File: config.mk
export PLATFORM = ihp-sg13g2
export DESIGN_NAME = jtbubl_rom_slot
export DESIGN_NICKNAME = d
export VERILOG_FILES = /design/src/rtl/jtbubl_rom_slot.sv
export SDC_FILE = /design/constraint.sdc
export NUM_CORES = 1
export LEC_CHECK = 0
export BUFFER_PORTS_ARGS = -buffer_cell sg13g2_buf_1
export CORE_MARGIN = 24
export CORE_UTILIZATION = 56
export CTS_CLUSTER_DIAMETER = 30
export CTS_CLUSTER_SIZE = 6
export DETAILED_ROUTE_END_ITERATION = 16
export HOLD_SLACK_MARGIN = 0.05
export PLACE_DENSITY = 0.82
export SYNTH_ARGS = -nofsm -noshare
export SYNTH_HDL_FRONTEND = slang
export SYNTH_SLANG_ARGS = --single-unit
File: constraint.sdc
create_clock -name clk -period 1.7 [get_ports clk]
set_clock_uncertainty 0.2 [all_clocks]
set_input_delay 0.17 -clock clk [delete_from_list [all_inputs] [get_ports clk]]
set_output_delay 0.17 -clock clk [all_outputs]
set_load 0.02 [all_outputs]
File: src/rtl/jtbubl_rom_slot.sv
// Graphics ROM responder: serves 32-bit words built from two 16-bit SDRAM reads,
// with a one-entry cache so a repeated word address answers without SDRAM traffic.
module jtbubl_rom_slot #(
  parameter int                  AW       = 18,
  parameter int                  SDRAM_AW = 22,
  parameter logic [SDRAM_AW-1:0] OFFSET   = '0
)(
  input  logic                clk,
  input  logic                rst,
  input  logic                rom_cs,
  input  logic [AW-1:0]       rom_addr,
  output logic [31:0]         rom_data,
  output logic                rom_ok,
  output logic                sdram_req,
  output logic [SDRAM_AW-1:0] sdram_addr,
  input  logic                sdram_ack,
  input  logic                data_rdy,
  input  logic [15:0]         data_read
);

  typedef enum logic [2:0] {IDLE, REQ0, WAIT0, REQ1, WAIT1} state_t;

  state_t              r_state, w_next;
  logic [AW-2:0]       r_tag, r_tag_next;
  logic [AW-2:0]       w_tag_in;
  logic                r_valid, r_req;
  logic [SDRAM_AW-1:0] r_addr;
  logic [31:0]         r_data;
  logic                w_hit;

  // Bit 0 of the client address only picks a half, so it takes no part in the tag
  assign w_tag_in   = rom_addr[AW-1:1];
  assign w_hit      = r_valid && (r_tag == w_tag_in);
  assign rom_ok     = rom_cs && w_hit && (r_state == IDLE);
  assign rom_data   = r_data;
  assign sdram_req  = r_req;
  assign sdram_addr = r_addr;

  always_comb begin
    w_next = r_state;
    case (r_state)
      IDLE:    if (rom_cs && !w_hit) w_next = REQ0;
      REQ0:    if (sdram_ack)        w_next = WAIT0;
      WAIT0:   if (data_rdy)         w_next = REQ1;
      REQ1:    if (sdram_ack)        w_next = WAIT1;
      WAIT1:   if (data_rdy)         w_next = IDLE;
      default:                       w_next = IDLE;
    endcase
  end

  always_ff @(posedge clk) begin
    if (rst) r_state <= IDLE;
    else     r_state <= w_next;
  end

  // The cache is invalidated at fetch start, so a fetch that completes after the
  // client moved on can never raise rom_ok for the wrong address.
  always_ff @(posedge clk) begin
    if (rst) begin
      r_tag      <= '0;
      r_tag_next <= '0;
      r_valid    <= 1'b0;
      r_req      <= 1'b0;
      r_addr     <= '0;
      r_data     <= '0;
    end else begin
      case (r_state)
        IDLE: if (rom_cs && !w_hit) begin
          r_tag_next <= w_tag_in;
          r_addr     <= OFFSET + SDRAM_AW'({w_tag_in, 1'b0});
          r_req      <= 1'b1;
          r_valid    <= 1'b0;
        end
        REQ0, REQ1: if (sdram_ack) r_req <= 1'b0;
        WAIT0: if (data_rdy) begin
          r_data[15:0] <= data_read;
          r_addr       <= r_addr + 1'b1;
          r_req        <= 1'b1;
        end
        WAIT1: if (data_rdy) begin
          r_data[31:16] <= data_read;
          r_tag         <= r_tag_next;
          r_valid       <= 1'b1;
        end
        default: ;
      endcase
    end
  end

endmodule

Word level (Yosys, flattened, before mapping)
Index checks and enable logic that the tools add are counted.
{"block": "totals", "ff_bits": 93, "latch_bits": 0, "ram_bits": 0, "rom_bits": 0, "mem_count": 0}
{"block": "op_classes", "add_sub_neg": 1, "multipliers": 0, "div": 0, "order_cmp": 0, "eq_ne": 11, "shift": 0, "muxes": 15, "bitwise": 0, "n_reduce_logical": 17}
{"cell": "$mux W22", "count": 2}
{"cell": "$pmux W22 S2", "count": 1}
{"cell": "$add A22 B1 Y22 const B", "count": 1}
{"cell": "$eq A17 B17 Y1", "count": 1}
{"cell": "$mux W3", "count": 5}
{"cell": "$pmux W3 S5", "count": 1}
{"cell": "$ne A2 B2 Y1 const B", "count": 5}
{"cell": "$eq A3 B2 Y1 const B", "count": 2}
{"cell": "$reduce_and A2 Y1", "count": 3}
{"cell": "$reduce_and A3 Y1", "count": 2}
{"cell": "$reduce_and A5 Y1", "count": 1}
{"cell": "$logic_and A1 B1 Y1", "count": 4}
{"cell": "$mux W1", "count": 4}
{"cell": "$reduce_and A4 Y1", "count": 1}
{"cell": "$reduce_bool A2 Y1", "count": 2}
{"cell": "$eq A3 B1 Y1 const B", "count": 1}
{"cell": "$eq A3 B3 Y1 const B", "count": 1}
{"cell": "$logic_not A3 Y1", "count": 1}
{"cell": "$pmux W1 S3", "count": 1}
{"cell": "$reduce_bool A3 Y1", "count": 1}
{"cell": "$ne A2 B1 Y1 const B", "count": 1}
{"cell": "$pmux W1 S2", "count": 1}
{"cell": "$reduce_or A2 Y1", "count": 1}
{"cell": "$logic_not A1 Y1", "count": 1}

Depth between registers and ports, before layout
Gate-level depths: netlist (run 1).
{"block": "logic_depth", "word_depth": 6, "depth_mapped": 10, "mapped_depth_nobuf": 6}

Worst setup path after synthesis (run 1)
OpenSTA, ideal clock, no wires.
{"block": "synth_path", "path_kind": "register to register", "start": "register r_addr[0], in the netlist sdram_addr[0]", "end": "register r_addr[18], in the netlist sdram_addr[18]", "setup_time_ps": 124, "t_arrival_ps": 1267, "t_required_ps": 1376, "setup_slack_ps": 110, "path_stages_with_launch": 10, "path_cell_list": "dfrbpq_1 buf_8 and4_1 buf_8 and4_2 nand4_1 a221oi_1 buf_4 nand3_1 a21oi_1"}
{"block": "synth_via", "elab_chain_len": 3}
{"element": "start: declaration", "line": "27", "text": "logic [SDRAM_AW-1:0] r_addr;"}
{"element": "start signal: assignment", "line": "70", "text": "r_addr <= OFFSET + SDRAM_AW'({w_tag_in, 1'b0});"}
{"element": "start signal: assignment", "line": "77", "text": "r_addr <= r_addr + 1'b1;"}
{"element": "$add A22 B1 Y22", "line": "77"}
{"element": "$mux W22", "line": "75", "text": "WAIT0: if (data_rdy) begin"}
{"element": "$pmux W22 S2", "line": "67", "text": "case (r_state)"}
Every way passes these cells. The select of a mux whose other input is x is not followed.
A chain may end at the register's enable or synchronous reset.

Final worst setup path (run 1)
{"block": "layout_path", "start": "input port rom_addr[5]", "end": "register r_tag_next[5]"}
{"block": "layout_via", "elab_chain_len": 5}
{"element": "start: declaration", "line": "11", "text": "input logic [AW-1:0] rom_addr,"}
{"element": "$eq A17 B17 Y1", "line": "33", "text": "assign w_hit = r_valid && (r_tag == w_tag_in);"}
{"element": "$logic_and A1 B1 Y1", "line": "33"}
{"element": "$logic_not A1 Y1", "line": "68", "text": "IDLE: if (rom_cs && !w_hit) begin"}
{"element": "$logic_and A1 B1 Y1", "line": "68"}
{"element": "$reduce_and A2 Y1 (no source line)"}
{"element": "end signal: assignment", "line": "69", "text": "r_tag_next <= w_tag_in;"}
{"element": "end: declaration", "line": "24", "text": "logic [AW-2:0] r_tag, r_tag_next;"}
Every way passes these cells.

==> results.json, run 1 <==
{
  "status": "complete, but fails checks",
  "violations": "fanout limit",
  "grt_max_degree": 17,
  "final_util": 0.748,
  "reg2reg_to": "r_tag_next[5]$_SDFFE_PP0P_",
  "cts_tree": "done",
  "ir_drop_uv": 6320,
  "dieArea_um2": 29800,
  "fillCellCount": 654,
  "drive_gt1_frac": 0.0659,
  "synth.cell_area_um2": 8710,
  "synth_flop_cell": "dfrbpq_1",
  "drv_fanout": 1,
  "drt-vias-per-instance": 5.67,
  "end_kind": "register",
  "ant_nets": 0,
  "wl_um": 19500,
  "intPower_w": 0.00399,
  "clk_path_buf_depth": 2,
  "core_area_um2": 15000,
  "total_power_w": 0.00484,
  "seq_power_share": 0.644,
  "crit_path_start_kind": "input pin",
  "hp-start": "r_tag_next[1]$_SDFFE_PP0P_",
  "max_stage_delay_ps": 340,
  "rr_worst_depth": 9,
  "clockPowerShare": 0.258,
  "rsz0062_at_grt": "true",
  "p_leak_nw": 306,
  "r2r_start": "r_tag[10]$_SDFFE_PP0P_",
  "cts_inserted_buffers": 17,
  "ys_types": 34,
  "slew_headroom": 0.840,
  "seq_area_frac_synth": 0.523,
  "comb_power_share": 0.097,
  "critPathRequiredTime_ps": 1700,
  "start_util": 0.579,
  "period_share": 0.970,
  "die_h_um": 173,
  "remaining_drc_errors": 0,
  "reg2reg_slack_ps": 90,
  "stdcell_count": 820,
  "hp-class": "register to register",
  "placed_area_um2": 10200,
  "max_freq_mhz": 606,
  "p_sw_w": 0.000848,
  "nets": 858,
  "area_delta_synth_final_pct": 29.2,
  "holdPathEnd": "r_tag[1]$_SDFFE_PP0P_",
  "syn_area_per_cell_um2": 15.9,
  "min_period_ps": 1650,
  "switching_share": 0.175,
  "place_hpwl_um": 14800,
  "dp.cells": 761,
  "max_cap_violations": 0,
  "grt_pass1_vias": 4553,
  "design_area_um2": 11300,
  "synth_seq_cells": 93,
  "port_buffers": 93,
  "holdPathStages": 2,
  "hold_viol_final": 0,
  "critPathKind": "input pin to register",
  "slowest_stage": "dlygate4sd3_1",
  "cp_num_buf_inv": 5,
  "via_count": 4650,
  "cts.reportedPaths.clkPinSlew_ps": 30,
  "critPathTopFamily": "buffers and inverters",
  "globalRouteOverflowTotal": 0,
  "drt_iter0_drc": 298,
  "cts-root-buf": "buf_4",
  "die_x_um": 173,
  "ctsHtreeMaxLevel": 4,
  "ys_warn_count": 1,
  "cpMostUsedCell": "buf_2",
  "setup_viol": 0,
  "worst_slew_pin_slew_ps": 400,
  "row_count": 32,
  "antenna_found_initial": 0,
  "worstPathArrival_ps": 1650,
  "wl_per_cell_um": 23.7,
  "first_pass_iters": 5,
  "ios": 95,
  "tapCellCount": 0,
  "insertion_delay_ps": 330,
  "synthCells": 546,
  "setup-tns-final_ps": 0,
  "crit_chain": "dlygate4sd3_1, buf_1, xnor2_1, nand4_1, nor3_2, buf_2, a21oi_1, buf_4, buf_2, nand2b_1, a21oi_2",
  "slew_viol_final": 0,
  "grt_pass1_wl_um": 30200,
  "grt_use_total": 0.0894,
  "antenna_cells": 0,
  "gp_congestion": 0.491,
  "cts_num_sinks": 93,
  "cp_max_fo": 8,
  "power_density_nw_per_um2": 430
}
-- sequential cells by signal (all words and copies together) (netlist names) --
name	flops
r_state	3
r_tag	17
r_tag_next	17
r_valid	1
rom_data	32
sdram_addr	22
sdram_req	1
-- worst reg2reg max path: cells and delay by family (launching register included) --
family	cells	stage delay, ps
buf+inv	3	340
flops	1	190
xor+xnor	1	130
compound gates	2	190
simple gates	3	430
-- stage by stage --
step,worst slack [ps],hold WS [ps]
2_1_floorplan,110,73.4
3_3_place_gp,56.6,77.8
3_5_place_dp,-21.0,83.7
4_1_cts,16.1,94.4
5_1_grt,-16.9,111
6_report,51.2,94.8
-- power groups by stage --
stage	Clock [W]	Sequential (W)	Combinational (W)
after floorplan	0	0.00316	0.000252
after global placement	0	0.00314	0.000390
after detailed placement	0	0.00314	0.000402
after CTS	0.00128	0.00311	0.000458
after global routing	0.00135	0.00312	0.000518
final	0.00125	0.00312	0.000471
-- cells by family (layout without fill, tap and decap cells) --
group | Yosys count | after routing | synth area share
other | 1 | 93 | 0.000834
and+or+nand+nor | 244 | 244 | 0.234
muxes | 1 | 1 | 0.00208
AOI/OAI and AO/OA | 136 | 136 | 0.148
DFF | 93 | 93 | 0.523
xor gates and xnor gates | 18 | 18 | 0.0300
buffers and inverters | 53 | 235 | 0.0613
-- routing by layer --
layer / routed length (um) / up-vias / part of all wire / track usage
Metal5: 1 / - / 0.000051 / 0
Metal4: 1530 / 2 / 0.079 / 0.00843
Metal3: 7520 / 242 / 0.39 / 0.124
Metal2: 10400 / 2055 / 0.54 / 0.239
Metal1: - / 2351 / - / -
-- worst max path at each step --
stage,depth (start not counted),from,to,slack [ps]
2_1_floorplan,9,sdram_addr[0]$_SDFFE_PP0P_,sdram_addr[18]$_SDFFE_PP0P_,110
3_3_place_gp,7,r_state[1]$_SDFFE_PP0P_,sdram_addr[3]$_SDFFE_PP0P_,60
3_5_place_dp,7,r_state[1]$_SDFFE_PP0P_,sdram_addr[3]$_SDFFE_PP0P_,-20
4_1_cts,8,rom_addr[7],rom_ok,20
5_1_grt,6,r_tag[12]$_SDFFE_PP0P_,rom_ok,-20
6_report,11,rom_addr[5],r_tag_next[5]$_SDFFE_PP0P_,50
-- synth_stat cells, types with 2 or more instances --
| cell | count | area (um2) |
|---|---|---|
| a21oi_1 | 97 | 880 |
| xnor2_1 | 13 | 189 |
| buf_4 | 8 | 116 |
| o21ai_1 | 22 | 200 |
| a21o_1 | 8 | 102 |
| buf_2 | 5 | 45.4 |
| a221oi_1 | 2 | 29.0 |
| nor2b_1 | 3 | 27.2 |
| xor2_1 | 5 | 72.6 |
| or2_1 | 8 | 72.6 |
| buf_1 | 25 | 181 |
| nand2_1 | 132 | 958 |
| and2_1 | 15 | 136 |
| and4_1 | 3 | 43.5 |
| nand3_1 | 15 | 136 |
| nor3_1 | 12 | 109 |
| a22oi_1 | 6 | 65.1 |
| nor2_1 | 15 | 109 |
| inv_1 | 9 | 49.0 |
| buf_8 | 6 | 142 |
| nand4_1 | 5 | 54.4 |
| nand2b_1 | 21 | 191 |
| dfrbpq_1 | 93 | 4560 |
| and3_1 | 8 | 102 |
-- area by class of cell --
cell class	instances	area [um2]	share of cell area
Clock buffer	17	392	0.0348
Timing Repair Buffer	206	1930	0.171
Clock inverter	3	16.3	0.00145
Tie cell	93	675	0.0600
Inverter	9	49.0	0.00435
Multi-Input combinational cell	399	3620	0.322
Sequential cell	93	4570	0.406
-- placed cells by master, fill, tap and decap left out, drive strengths merged --
| master | Yosys | routed |
|---|---|---|
| a21oi | 98 | 98 |
| nand3b | 1 | 1 |
| nor2 | 16 | 16 |
| xor2 | 5 | 5 |
| nand4 | 5 | 5 |
| mux2 | 1 | 1 |
| nor3 | 13 | 13 |
| and4 | 4 | 4 |
| or2 | 8 | 8 |
| dfrbpq | 93 | 93 |
| nand3 | 15 | 15 |
| nor4 | 2 | 2 |
| a221oi | 2 | 2 |
| o21ai | 22 | 22 |
| xnor2 | 13 | 13 |
| nand2 | 132 | 132 |
| dlygate4sd3 | 0 | 38 |
| tiehi | 1 | 93 |
| and3 | 8 | 8 |
| nor2b | 4 | 4 |
| a21o | 8 | 8 |
| inv | 9 | 12 |
| a22oi | 6 | 6 |
| buf | 44 | 184 |
| and2 | 15 | 15 |
| dlygate4sd2 | 0 | 1 |
| nand2b | 21 | 21 |
-- what timing repair did --
item / in CTS / in global routing
setup buffers: 3 / 1
resized for setup: 1 / 18
endpoints found under the hold margin: 69 / 0
setup endpoints to repair: 11 / 35
pin swaps: 2 / 7
hold buffers: 39 / 0
(Power assumes the default switching activity.)
==> run 2: changes to the inputs <==
==> constraint.sdc (replaced) <==
create_clock -name clk -period 1.6 [get_ports clk]
set_clock_uncertainty 0.2 [all_clocks]
set_input_delay 0.16 -clock clk [delete_from_list [all_inputs] [get_ports clk]]
set_output_delay 0.16 -clock clk [all_outputs]
set_load 0.02 [all_outputs]
==> results.json, run 2 (synthesis results as in run 1) <==
{
  "p_leak_nw": 294,
  "grt_pass1_vias": 4678,
  "cts.reportedPaths.clkPinSlew_ps": 40,
  "ctsHtreeMaxLevel": 4,
  "drive_gt1_frac": 0.0681,
  "max_freq_mhz": 607,
  "cts_inserted_buffers": 17,
  "drv_fanout": 1,
  "setup_viol": 2,
  "die_x_um": 173,
  "crit_path_start_kind": "register",
  "cts_tree": "done",
  "cp_max_fo": 2,
  "power_density_nw_per_um2": 454,
  "critPathRequiredTime_ps": 1240,
  "worstPathArrival_ps": 1290,
  "grt_use_total": 0.0930,
  "die_h_um": 173,
  "wl_um": 20300,
  "wl_per_cell_um": 24.2,
  "dp_worst_setup_slack_ps": -22.2,
  "clk_path_buf_depth": 2,
  "critPathKind": "register to output port",
  "tapCellCount": 0,
  "mostFrequentLayoutCell": "buf_1",
  "remaining_drc_errors": 0,
  "hold_viol_final": 0,
  "status": "complete, but fails checks",
  "final_util": 0.758,
  "largest_register_ffs": 32,
  "dieArea_um2": 29800,
  "max_cap_violations": 0,
  "min_period_ps": 1650,
  "insertion_delay_ps": 340,
  "ios": 95,
  "via_count": 4776,
  "slew_headroom": 0.870,
  "antenna_cells": 0,
  "ant_nets": 0,
  "slew_viol_final": 0,
  "area_delta_synth_final_pct": 31.0,
  "final_cell_mix": "167 x buf_1, 131 x nand2_1, 95 x a21oi_1",
  "core_area_um2": 15000,
  "rsz0062_at_grt": "true",
  "cts_num_sinks": 93,
  "drt-vias-per-instance": 5.71,
  "drt_iter0_drc": 257,
  "violations": "fanout limit, setup timing",
  "row_count": 32,
  "gp_congestion": 0.493,
  "reg2reg_slack_ps": -20,
  "start_util": 0.579,
  "ir_drop_uv": 5380,
  "end_kind": "output port",
  "period_share": 1.03,
  "globalRouteOverflowTotal": 0,
  "setup-tns-final_ps": -63.9,
  "hp-class": "register to register",
  "first_pass_iters": 5,
  "grt_pass1_wl_um": 31200,
  "antenna_found_initial": 0,
  "cts-root-buf": "buf_4",
  "grt_max_degree": 17,
  "nets": 875,
  "port_buffers": 93,
  "finalWorstSetupSlack_ps": -48.2,
  "worst_slew_pin_slew_ps": 325,
  "place_hpwl_um": 15100
}
[run 2: cell types whose count changed in the layout (fill, tap and decap cells not counted), sizes merged]
cell         before  now
dlygate4sd3      38   39
buf             184  201
dlygate4sd2       1    0
[run 2: report_power, final]
| part | internal [W] | total (W) | switching [W] |
|---|---|---|---|
| Sequential | 0.00326 | 0.00330 | 0.0000435 |
| Combinational | 0.000226 | 0.000521 | 0.000296 |
| Clock | 0.000760 | 0.00135 | 0.000590 |
| Total | 0.00425 | 0.00518 | 0.000929 |
[run 2: area by class of cell]
cell class | count | area (um2)
clock buffers | 17 | 392
inverters | 9 | 49.0
tie cells | 93 | 675
clock inverters | 3 | 16.3
flip-flops and latches | 93 | 4570
repair buffers | 223 | 2060
fillers | 662 | 3640
multi-input cells | 399 | 3640
[run 2: final timing paths]
kind | startpoint | endpoint | cells past startpoint
worst max-delay path | r_tag[7]$_SDFFE_PP0P_ | rom_ok | 7
worst min-delay path | rom_data[3]$_SDFFE_PP0P_ | rom_data[3]$_SDFFE_PP0P_ | 2
worst max register to register | r_tag[12]$_SDFFE_PP0P_ | r_tag_next[4]$_SDFFE_PP0P_ | 9
worst min register to register | rom_data[3]$_SDFFE_PP0P_ | rom_data[3]$_SDFFE_PP0P_ | 2
[run 2: layer usage]
metal	vias up	routed length, um	track usage
Metal1	2389	-	-
Metal2	2180	11300	0.255
Metal3	205	7770	0.126
Metal4	2	1190	0.00644
Metal5	-	4	0
[run 2: repair_timing]
item,4_1_cts,5_1_grt
endpoints found under the hold margin,73,0
gates resized for setup,7,16
setup buffers,3,5
setup endpoints to repair,4,39
hold buffers,39,0
pin swaps,6,9
gates cloned,0,0
[run 2: metrics by stage]
step | power, W | std cells | instance area (um2) | hold slack [ps]
after detailed placement | 0.00378 | 770 | 10200 | 81.2
after CTS | 0.00517 | 832 | 11300 | 96.8
after floorplan | 0.00363 | 638 | 9370 | 65.8
final | 0.00518 | 837 | 11400 | 94.7
after global routing | 0.00533 | 837 | 11400 | 107
after global placement | 0.00376 | 770 | 10200 | 75.9
[run 2: worst max-delay path: stages, from the launching register on]
cell and delay [ps]:
dfrbpq_1 200, xnor2_1 100, nand4_1 170, nor3_2 130
buf_2 120, nand2_2 50, nor2_2 90, buf_8 100
==> run 3: changes to the inputs <==
==> config.mk (replaced) <==
export PLATFORM = ihp-sg13g2
export DESIGN_NAME = jtbubl_rom_slot
export DESIGN_NICKNAME = d
export VERILOG_FILES = /design/src/rtl/jtbubl_rom_slot.sv
export SDC_FILE = /design/constraint.sdc
export NUM_CORES = 1
export LEC_CHECK = 0
export CORE_MARGIN = 24
export CORE_UTILIZATION = 62
export CTS_CLUSTER_DIAMETER = 30
export CTS_CLUSTER_SIZE = 6
export DETAILED_ROUTE_END_ITERATION = 16
export DONT_BUFFER_PORTS = 1
export HOLD_SLACK_MARGIN = 0.05
export PLACE_DENSITY = 0.88
export SYNTH_ARGS = -nofsm -noshare
export SYNTH_HDL_FRONTEND = slang
export SYNTH_SLANG_ARGS = --single-unit
==> results.json, run 3 (synthesis results as in run 1) <==
{
  "grt_max_degree": 91,
  "hold_viol_final": 0,
  "worstPathArrival_ps": 1740,
  "setup-tns-final_ps": -2150,
  "end_kind": "register",
  "grt_use_total": 0.0927,
  "design_area_um2": 11000,
  "insertion_delay_ps": 350,
  "drive_gt1_frac": 0.101,
  "start_util": 0.650,
  "drv_fanout": 2,
  "tapCellCount": 0,
  "grt_pass1_vias": 4222,
  "cts_tree": "done",
  "die_x_um": 166,
  "mostFrequentLayoutCell": "nand2_1",
  "critPathKind": "register to register",
  "hp-start": "r_tag_next[11]$_SDFFE_PP0P_",
  "dieArea_um2": 27700,
  "row_count": 30,
  "drt-vias-per-instance": 6.75,
  "max_cap_violations": 0,
  "crit_start": "r_state[0]$_SDFFE_PP0P_",
  "p_leak_nw": 240,
  "p_sw_w": 0.000977,
  "remaining_drc_errors": 0,
  "globalRouteOverflowTotal": 0,
  "ant_nets": 0,
  "hp-class": "register to register",
  "cts.reportedPaths.clkPinSlew_ps": 40,
  "slew_viol_final": 0,
  "period_share": 1.09,
  "slew_headroom": 0.874,
  "intPower_w": 0.00430,
  "rsz0062_at_grt": "true",
  "antenna_cells": 0,
  "antenna_found_initial": 0,
  "max_freq_mhz": 576,
  "clockPowerShare": 0.258,
  "switching_share": 0.185,
  "ios": 95,
  "ir_drop_uv": 11900,
  "cp_max_fo": 7,
  "status": "complete, but fails checks",
  "setup_viol": 40,
  "cts_inserted_buffers": 17,
  "stdcell_count": 735,
  "power_density_nw_per_um2": 478,
  "port_buffers": 0,
  "ctsHtreeMaxLevel": 4,
  "wl_per_cell_um": 32.5,
  "multi_input_area_um2": 3720,
  "fillCellCount": 433,
  "via_count": 4962,
  "violations": "fanout limit, setup timing",
  "area_delta_synth_final_pct": 26.7,
  "gp_congestion": 0.530,
  "clk_path_buf_depth": 2,
  "nets": 773,
  "drt_iter0_drc": 523,
  "grt_pass1_wl_um": 29500,
  "place_hpwl_um": 13800,
  "regArea_um2": 4560,
  "total_power_w": 0.00528,
  "r2r_start": "r_state[0]$_SDFFE_PP0P_",
  "final_cell_mix": "127 x nand2_1, 93 x tiehi, 90 x dfrbpq_1",
  "finalWorstSetupSlack_ps": -137,
  "die_h_um": 166,
  "first_pass_iters": 5,
  "critPathRequiredTime_ps": 1610,
  "wl_um": 23900,
  "cts_num_sinks": 93,
  "placed_area_um2": 9330,
  "min_period_ps": 1740,
  "crit_path_start_kind": "register",
  "largest_register_ffs": 32,
  "seq_power_share": 0.628,
  "final_util": 0.824,
  "worst_slew_pin_slew_ps": 315,
  "core_area_um2": 13400,
  "dp.cells": 652,
  "comb_power_share": 0.114,
  "cts-root-buf": "buf_4"
}
[run 3: worst paths after layout]
| check | to | slack [ps] | cells after the start |
|---|---|---|---|
| setup / recovery | sdram_addr[16]$_SDFFE_PP0P_ | -140 | 8 |
| hold / removal | r_tag[11]$_SDFFE_PP0P_ | 90 | 2 |
| setup reg to reg | sdram_addr[16]$_SDFFE_PP0P_ | -140 | 8 |
| hold reg to reg | r_tag[11]$_SDFFE_PP0P_ | 90 | 2 |
[run 3: final cells by class]
| class | count | area share |
|---|---|---|
| clock inverter | 3 | 0.00148 |
| timing repair buffer | 121 | 0.147 |
| tie | 93 | 0.0612 |
| clock buffer | 17 | 0.0355 |
| inverter | 9 | 0.00444 |
| multi-input combinational | 399 | 0.337 |
| sequential | 93 | 0.413 |
[run 3: per-stage QoR]
step           setup slack, ps  hold slack (ps)
2_1_floorplan             9.63             65.8
6_report                  -137             94.9
3_3_place_gp              65.5             63.3
5_1_grt                   -221             83.5
3_5_place_dp              6.20             58.1
4_1_cts                   2.17             -298
[run 3: repair_timing]
item                                   in CTS  in global routing
resized for setup                           2                 62
hold buffers                               34                 11
setup buffers                               4                 15
pin swaps                                   3                 54
setup endpoints to repair                  22                 44
endpoints found under the hold margin      93                 89
[run 3: power by group through the flow]
stage	Sequential [W]	Combinational [W]	Clock, W
floorplan	0.00336	0.000268	0
detailed placement	0.00334	0.000336	0
global placement	0.00334	0.000324	0
finish	0.00331	0.000601	0.00136
CTS	0.00331	0.000403	0.00134
global route	0.00332	0.000639	0.00146
[run 3: layer usage]
layer	global-route usage	wire, um	vias up
Metal5	0	145	-
Metal4	0.00303	2960	21
Metal3	0.132	9290	461
Metal2	0.249	11500	2283
Metal1	-	-	2197
[run 3: worst max-delay path, stage by stage (launching register included)]
cell	delay [ps]
dfrbpq_2	230
nor2b_2	100
nand3_1	250
buf_1	130
and2_1	110
a21o_2	200
buf_8	110
o21ai_1	130
a21oi_1	130
